[config.mk]
export PLATFORM = asap7
export DESIGN_NAME = net_route_buffer
export DESIGN_NICKNAME = d
export VERILOG_FILES = /design/src/rtl/net_pkg.sv /design/src/rtl/net_route_compute.sv /design/src/rtl/net_route_buffer.sv
export SDC_FILE = /design/constraint.sdc
export NUM_CORES = 1
export LEC_CHECK = 0
export ABC_AREA = 1
export BUFFER_PORTS_ARGS = -buffer_cell BUFx2_ASAP7_75t_R
export CORE_ASPECT_RATIO = 2
export CORE_MARGIN = 1
export CORE_UTILIZATION = 35
export CORNER = TC
export CTS_CLUSTER_DIAMETER = 30
export DETAILED_ROUTE_END_ITERATION = 6
export SYNTH_ARGS = -nofsm -noshare
export SYNTH_HDL_FRONTEND = slang
export SYNTH_HIERARCHICAL = 1
export SYNTH_MINIMUM_KEEP_SIZE = 0
export SYNTH_SLANG_ARGS = --single-unit
[constraint.sdc]
# times in ps, capacitances in fF
create_clock -name clk -period 360 [get_ports clk]
set_clock_uncertainty 15 [all_clocks]
set_input_delay 18 -clock clk [delete_from_list [all_inputs] [get_ports clk]]
set_output_delay 18 -clock clk [all_outputs]
set_load 3 [all_outputs]
[src/rtl/net_pkg.sv]
// ============================================================================
// Module      : net_pkg
// Description : Route encoding and header field width helpers for ring routing.
// Revision    : 1.0 - initial release
// ============================================================================
`default_nettype none

package net_pkg;

    typedef enum logic [1:0] {
        ROUTE_WEST = 2'd0,
        ROUTE_TERM = 2'd1,
        ROUTE_EAST = 2'd2
    } route_e;

    localparam int C_OPAQUE_NBITS = 8;

    function automatic int node_id_nbits(input int num_nodes);
        return (num_nodes > 1) ? $clog2(num_nodes) : 1;
    endfunction

    // dest + src + opaque byte; the payload fills whatever remains
    function automatic int hdr_nbits(input int num_nodes);
        return 2 * node_id_nbits(num_nodes) + C_OPAQUE_NBITS;
    endfunction

    function automatic logic [2:0] route_onehot(input route_e route);
        logic [2:0] onehot;
        onehot = 3'b000;
        case (route)
            ROUTE_WEST: onehot = 3'b001;
            ROUTE_TERM: onehot = 3'b010;
            ROUTE_EAST: onehot = 3'b100;
            default:    onehot = 3'b000;
        endcase
        return onehot;
    endfunction

endpackage

`default_nettype wire

[src/rtl/net_route_compute.sv]
// ============================================================================
// Module      : net_route_compute
// Description : Combinational ring route selection from a destination id.
// Revision    : 1.0 - initial release
// ============================================================================
`default_nettype none

module net_route_compute
    import net_pkg::*;
#(
    parameter int P_NUM_NODES = 4,
    parameter int P_ID_NBITS  = node_id_nbits(P_NUM_NODES)
) (
    input  logic [P_ID_NBITS-1:0] dest,
    input  logic [P_ID_NBITS-1:0] router_id,
    output route_e                route
);

    localparam logic [P_ID_NBITS:0] C_HALF = (P_ID_NBITS + 1)'(P_NUM_NODES / 2);

    // Node count is a power of two, so plain subtraction wraps modulo the ring size
    logic [P_ID_NBITS-1:0] w_dist;

    always_comb begin
        w_dist = dest - router_id;
        route  = ROUTE_EAST;
        if (dest == router_id) begin
            route = ROUTE_TERM;
        end else if ({1'b0, w_dist} > C_HALF) begin
            route = ROUTE_WEST;
        end
    end

endmodule

`default_nettype wire

[src/rtl/net_route_buffer.sv]
// ============================================================================
// Module      : net_route_buffer
// Description : Input FIFO of a ring router steering its head to W/T/E outputs.
//               Define NET_ROUTE_BUFFER_BYPASS_EN for empty-FIFO cut-through.
// Revision    : 1.0 - initial release
// ============================================================================
`default_nettype none

module net_route_buffer
    import net_pkg::*;
#(
    parameter int p_msg_nbits = 44,
    parameter int p_num_nodes = 4,
    parameter int p_router_id = 0,
    parameter int p_depth     = 2
) (
    input  logic                           clk,
    input  logic                           reset,
    input  logic                           in_val,
    output logic                           in_rdy,
    input  logic [p_msg_nbits-1:0]         in_msg,
    output logic [2:0]                     out_val,
    input  logic [2:0]                     out_rdy,
    output logic [p_msg_nbits-1:0]         out_msg,
    output logic [$clog2(p_depth+1)-1:0]   num_free
);

    localparam int C_ID_NBITS  = node_id_nbits(p_num_nodes);
    localparam int C_PTR_NBITS = (p_depth > 1) ? $clog2(p_depth) : 1;
    localparam int C_CNT_NBITS = $clog2(p_depth + 1);
    localparam int C_DEST_MSB  = p_msg_nbits - 1;
    localparam int C_DEST_LSB  = p_msg_nbits - C_ID_NBITS;

    localparam logic [C_PTR_NBITS-1:0] C_PTR_LAST  = C_PTR_NBITS'(p_depth - 1);
    localparam logic [C_CNT_NBITS-1:0] C_DEPTH     = C_CNT_NBITS'(p_depth);
    localparam logic [C_ID_NBITS-1:0]  C_ROUTER_ID = C_ID_NBITS'(p_router_id);

    generate
        if (p_msg_nbits < hdr_nbits(p_num_nodes)) begin : g_bad_msg_width
            $error("net_route_buffer: p_msg_nbits too small for header");
        end
        if ((p_num_nodes < 2) || ((p_num_nodes & (p_num_nodes - 1)) != 0)) begin : g_bad_num_nodes
            $error("net_route_buffer: p_num_nodes must be a power of two >= 2");
        end
        if (p_depth < 1) begin : g_bad_depth
            $error("net_route_buffer: p_depth must be >= 1");
        end
    endgenerate

    logic [p_msg_nbits-1:0] mem_q [p_depth];
    logic [C_PTR_NBITS-1:0] wr_ptr_q, wr_ptr_d;
    logic [C_PTR_NBITS-1:0] rd_ptr_q, rd_ptr_d;
    logic [C_CNT_NBITS-1:0] count_q,  count_d;

    logic [p_msg_nbits-1:0] w_head_msg;
    route_e                 w_head_route;
    logic                   w_empty;
    logic                   w_bypass_take;
    logic                   w_enq;
    logic                   w_deq;

    assign w_head_msg = mem_q[rd_ptr_q];
    assign w_empty    = (count_q == '0);
    assign in_rdy     = (count_q < C_DEPTH);
    assign num_free   = C_DEPTH - count_q;

    net_route_compute #(
        .P_NUM_NODES (p_num_nodes)
    ) u_head_route (
        .dest      (w_head_msg[C_DEST_MSB:C_DEST_LSB]),
        .router_id (C_ROUTER_ID),
        .route     (w_head_route)
    );

`ifdef NET_ROUTE_BUFFER_BYPASS_EN
    route_e w_in_route;

    net_route_compute #(
        .P_NUM_NODES (p_num_nodes)
    ) u_in_route (
        .dest      (in_msg[C_DEST_MSB:C_DEST_LSB]),
        .router_id (C_ROUTER_ID),
        .route     (w_in_route)
    );

    // An empty FIFO presents the incoming message directly; it is only
    // stored if the selected output refuses it this cycle
    always_comb begin
        out_val = 3'b000;
        out_msg = w_head_msg;
        if (!w_empty) begin
            out_val = route_onehot(w_head_route);
        end else if (in_val) begin
            out_val = route_onehot(w_in_route);
            out_msg = in_msg;
        end
    end

    assign w_bypass_take = w_empty && in_val && (|(out_val & out_rdy));
`else
    always_comb begin
        out_val = w_empty ? 3'b000 : route_onehot(w_head_route);
        out_msg = w_head_msg;
    end

    assign w_bypass_take = 1'b0;
`endif

    assign w_deq = !w_empty && (|(out_val & out_rdy));
    assign w_enq = in_val && in_rdy && !w_bypass_take;

    always_comb begin
        wr_ptr_d = wr_ptr_q;
        rd_ptr_d = rd_ptr_q;
        count_d  = count_q;
        if (w_enq) begin
            wr_ptr_d = (wr_ptr_q == C_PTR_LAST) ? '0 : wr_ptr_q + 1'b1;
        end
        if (w_deq) begin
            rd_ptr_d = (rd_ptr_q == C_PTR_LAST) ? '0 : rd_ptr_q + 1'b1;
        end
        case ({w_enq, w_deq})
            2'b10:   count_d = count_q + 1'b1;
            2'b01:   count_d = count_q - 1'b1;
            default: count_d = count_q;
        endcase
    end

    always_ff @(posedge clk or posedge reset) begin
        if (reset) begin
            wr_ptr_q <= '0;
            rd_ptr_q <= '0;
            count_q  <= '0;
        end else begin
            wr_ptr_q <= wr_ptr_d;
            rd_ptr_q <= rd_ptr_d;
            count_q  <= count_d;
        end
    end

    // Storage is qualified by count, so it carries no reset
    always_ff @(posedge clk) begin
        if (w_enq) begin
            mem_q[wr_ptr_q] <= in_msg;
        end
    end

endmodule

`default_nettype wire

==> metrics.yaml <==
timing:
  worst_slack_ps: -0.784
  min_period_ps: 361
  setup_tns_ps: -0.784
  worst_slew_pin_slew_ps: 255
  finalCritPeriodShare: 1.00
  setup_viol: 1
  hold_viol: 0
  fmax_mhz: 2770
  slew_violations: 0
  relSlewSlack: 0.203
  grt_setup_unrepaired: "yes"
floorplan:
  io_pins: 100
  die_h_um: 20.7
  rows: 68
  die_x_um: 11.3
  coreArea_um2: 171
  dieArea_um2: 234
  start_util: 0.357
critical_path:
  cp.required_ps: 395
  cp-start-kind: "register"
  reg2reg_to: "count_q[0]"
  worstPathCellList: "NOR2x1 > AO21x2 > XOR2x1 > XOR2x1 > INVx1 > NAND2x1 > BUFx3 > NOR3x1 > NOR2x1 > AOI21x1 > OAI21x1 > NAND2x2"
  reg2reg_depth: 12
  reg2reg_from: "rd_ptr_q"
  cp.depth: 12
  crit_buf_inv: 2
  path_delay_family: "flip-flops"
  crit_fanout: 6
  cp.arrival_ps: 395
  rrSetupSlack_ps: -0.8
  max_stage_delay_ps: 81
  cp_slowest_cell: "DFFASRHQNx1"
  path_class: "reg -> reg"
  endpoint_kind: "register"
worst_hold_path:
  hp-start: "out_rdy[2]"
  whs_path_depth: 6
  min_to: "count_q[1]"
  hold_class: "in -> reg"
status:
  violations: "negative setup slack"
  status: "complete, but fails checks"
synthesis:
  synth_area_leaders: "DFFHQNx1 (42%), NOR2x1 (13%), AO21x1 (13%)"
  yosysTopAreaCell: "DFFHQNx1"
  synth-main-ff-cell: "DFFHQNx1"
  synthCells: 482
  yosysWarnings: 33
  ys_seq_area_frac: 0.446
  yosys.cell_types.count: 27
  synth-seq-cells: 92
  synth_most_common_cell: "NOR2x1"
  mappedNetlistArea_um2: 60.9
  yosysTopAreaCellShare: 0.422
  async_flop_share: 0.0435
  avgSynthCellArea_um2: 0.126
  synthTopCellsByCount: "NOR2x1 (93), AO21x1 (88), DFFHQNx1 (88), INVx1 (52), NAND2x1 (49)"
clock_network:
  cts_sinks: 92
  cts-root-buf: "BUFx4"
  cts_tree: "built"
  clk_pin_slew_ps: 25
  cts_buffers: 9
  clk_path_buf_depth: 2
  insertion_delay_ps: 65
  cts_max_level: 3
place:
  post-dp-hpwl_um: 780
  port_buffers: 99
  routabilityCongestion: 0.519
  dp_worst_setup_slack_ps: -5.44
  dpl.cell_count: 694
global_route:
  grt_pass1_wl_mm: 2.01
  grt_usage: 0.0665
  grt_start_max_net_pins: 89
  grt_pass1_vias: 4866
  gr-total-overflow: 0
finish:
  regArea_um2: 27.2
  multi_input_area_um2: 28.5
  drive_gt1_frac: 0.484
  nets: 807
  fillers: 908
  final_util: 0.505
  insertedDiodeCount: 0
  area_delta_synth_final_pct: 41.4
  stdcell_count: 898
routing:
  wire_per_inst_um: 1.35
  num_vias: 4736
  firstDrtPassIters: 4
  drc: 0
  vias_per_cell: 5.27
  ant_nets: 0
  drt_iter0_drc: 47
  drt_wl_total_mm: 1.21
pwr:
  total_leakage_power_nw: 67.4
  p_total_mw: 2.07
  ir_worst_vdd_mv: 6.91
  power_density_nw_per_um2: 24000
flow_run:
  drv_cap: 0
[report_power, final]
part / internal, mW / switching [mW] / total [mW]
Sequential: 0.579 / 0.121 / 0.701
Clock: 0.0986 / 0.100 / 0.199
Combinational: 0.596 / 0.572 / 1.17
Total: 1.27 / 0.794 / 2.07
[cell usage in the layout (no fill, tap or decap)]
cell type	n
AND2x2	1
AND2x4	1
AND2x6	1
AND3x1	2
AO21x1	86
AO21x2	2
AOI21x1	2
BUFx10	6
BUFx2	285
BUFx3	3
BUFx4	10
BUFx6f	2
DFFASRHQNx1	4
DFFHQNx1	88
INVx1	51
INVx2	3
INVx3	1
INVx5	1
NAND2x1	49
NAND2x2	3
NAND3x1	3
NOR2x1	93
NOR2x2	2
NOR3x1	3
OA21x2	44
OAI21x1	3
TIEHIx1	4
TIELOx1	3
XOR2x1	2
XOR2x2	4
[tightest hold or removal path, delay by kind of cell]
kind / cells / cell delay (ps)
buffers and inverters: 2 / 34
AOI/OAI and AO/OA: 1 / 14
and+or+nand+nor: 3 / 37
[metal layers]
layer	vias to the layer above	track usage	share of wire	wire length, um
M7	-	0	0	0
M3	155	0.152	0.55	662
M6	0	0	0	0
M5	0	0.0353	0.059	72
M2	2471	0.115	0.33	406
M1	2044	-	-	-
M4	66	0.0182	0.058	70
[cell type report]
type	instances	area share
flip-flops and latches	92	0.316
clock inverters	1	0.00119
well taps	136	0.0461
multi-input cells	301	0.331
clock buffers	15	0.0218
inverters	55	0.0288
repair buffers	291	0.252
tie cells	7	0.00356
[registers in the layout, indices dropped and copies added, names as in the netlist]
signal    flops
rd_ptr_q      1
wr_ptr_q      1
mem_q        88
count_q       2
[repair_timing]
item | 4_1_cts | 5_1_grt
setup endpoints to repair | 7 | 27
hold buffers | 145 | 41
hold endpoints to repair | 96 | 36
cloned | 0 | 0
gates resized for setup | 3 | 2
setup buffers | 2 | 0
pin swaps | 5 | 3
[worst max-delay path by stage]
stage | start | endpoint | slack [ps]
after floorplan | rd_ptr_q | rd_ptr_q | -24
after global placement | rd_ptr_q | rd_ptr_q | -1
after detailed placement | rd_ptr_q | count_q[0] | -5
after CTS | rd_ptr_q | count_q[0] | 0.3
after global routing | rd_ptr_q | count_q[0] | -15
final | rd_ptr_q | count_q[0] | -0.8
[cell families (layout without fill, tap and decap cells)]
| kind of cell | Yosys count | after routing | synth area share |
|---|---|---|---|
| and+or+nand+nor | 158 | 158 | 0.241 |
| other | 2 | 7 | 0.00144 |
| xor gates and xnor gates | 6 | 6 | 0.0163 |
| DFF | 92 | 92 | 0.446 |
| buffers and inverters | 87 | 362 | 0.0846 |
| AOI/OAI and AO/OA | 137 | 137 | 0.210 |
[through the flow]
stage                     hold slack, ps  cell area, um2
after floorplan                    -9.55            61.4
after global placement              11.0            70.2
after detailed placement            11.3            70.2
after CTS                          -42.3            83.0
after global routing                3.03            86.1
final                               7.51            86.1
(Power assumes the default switching activity.)
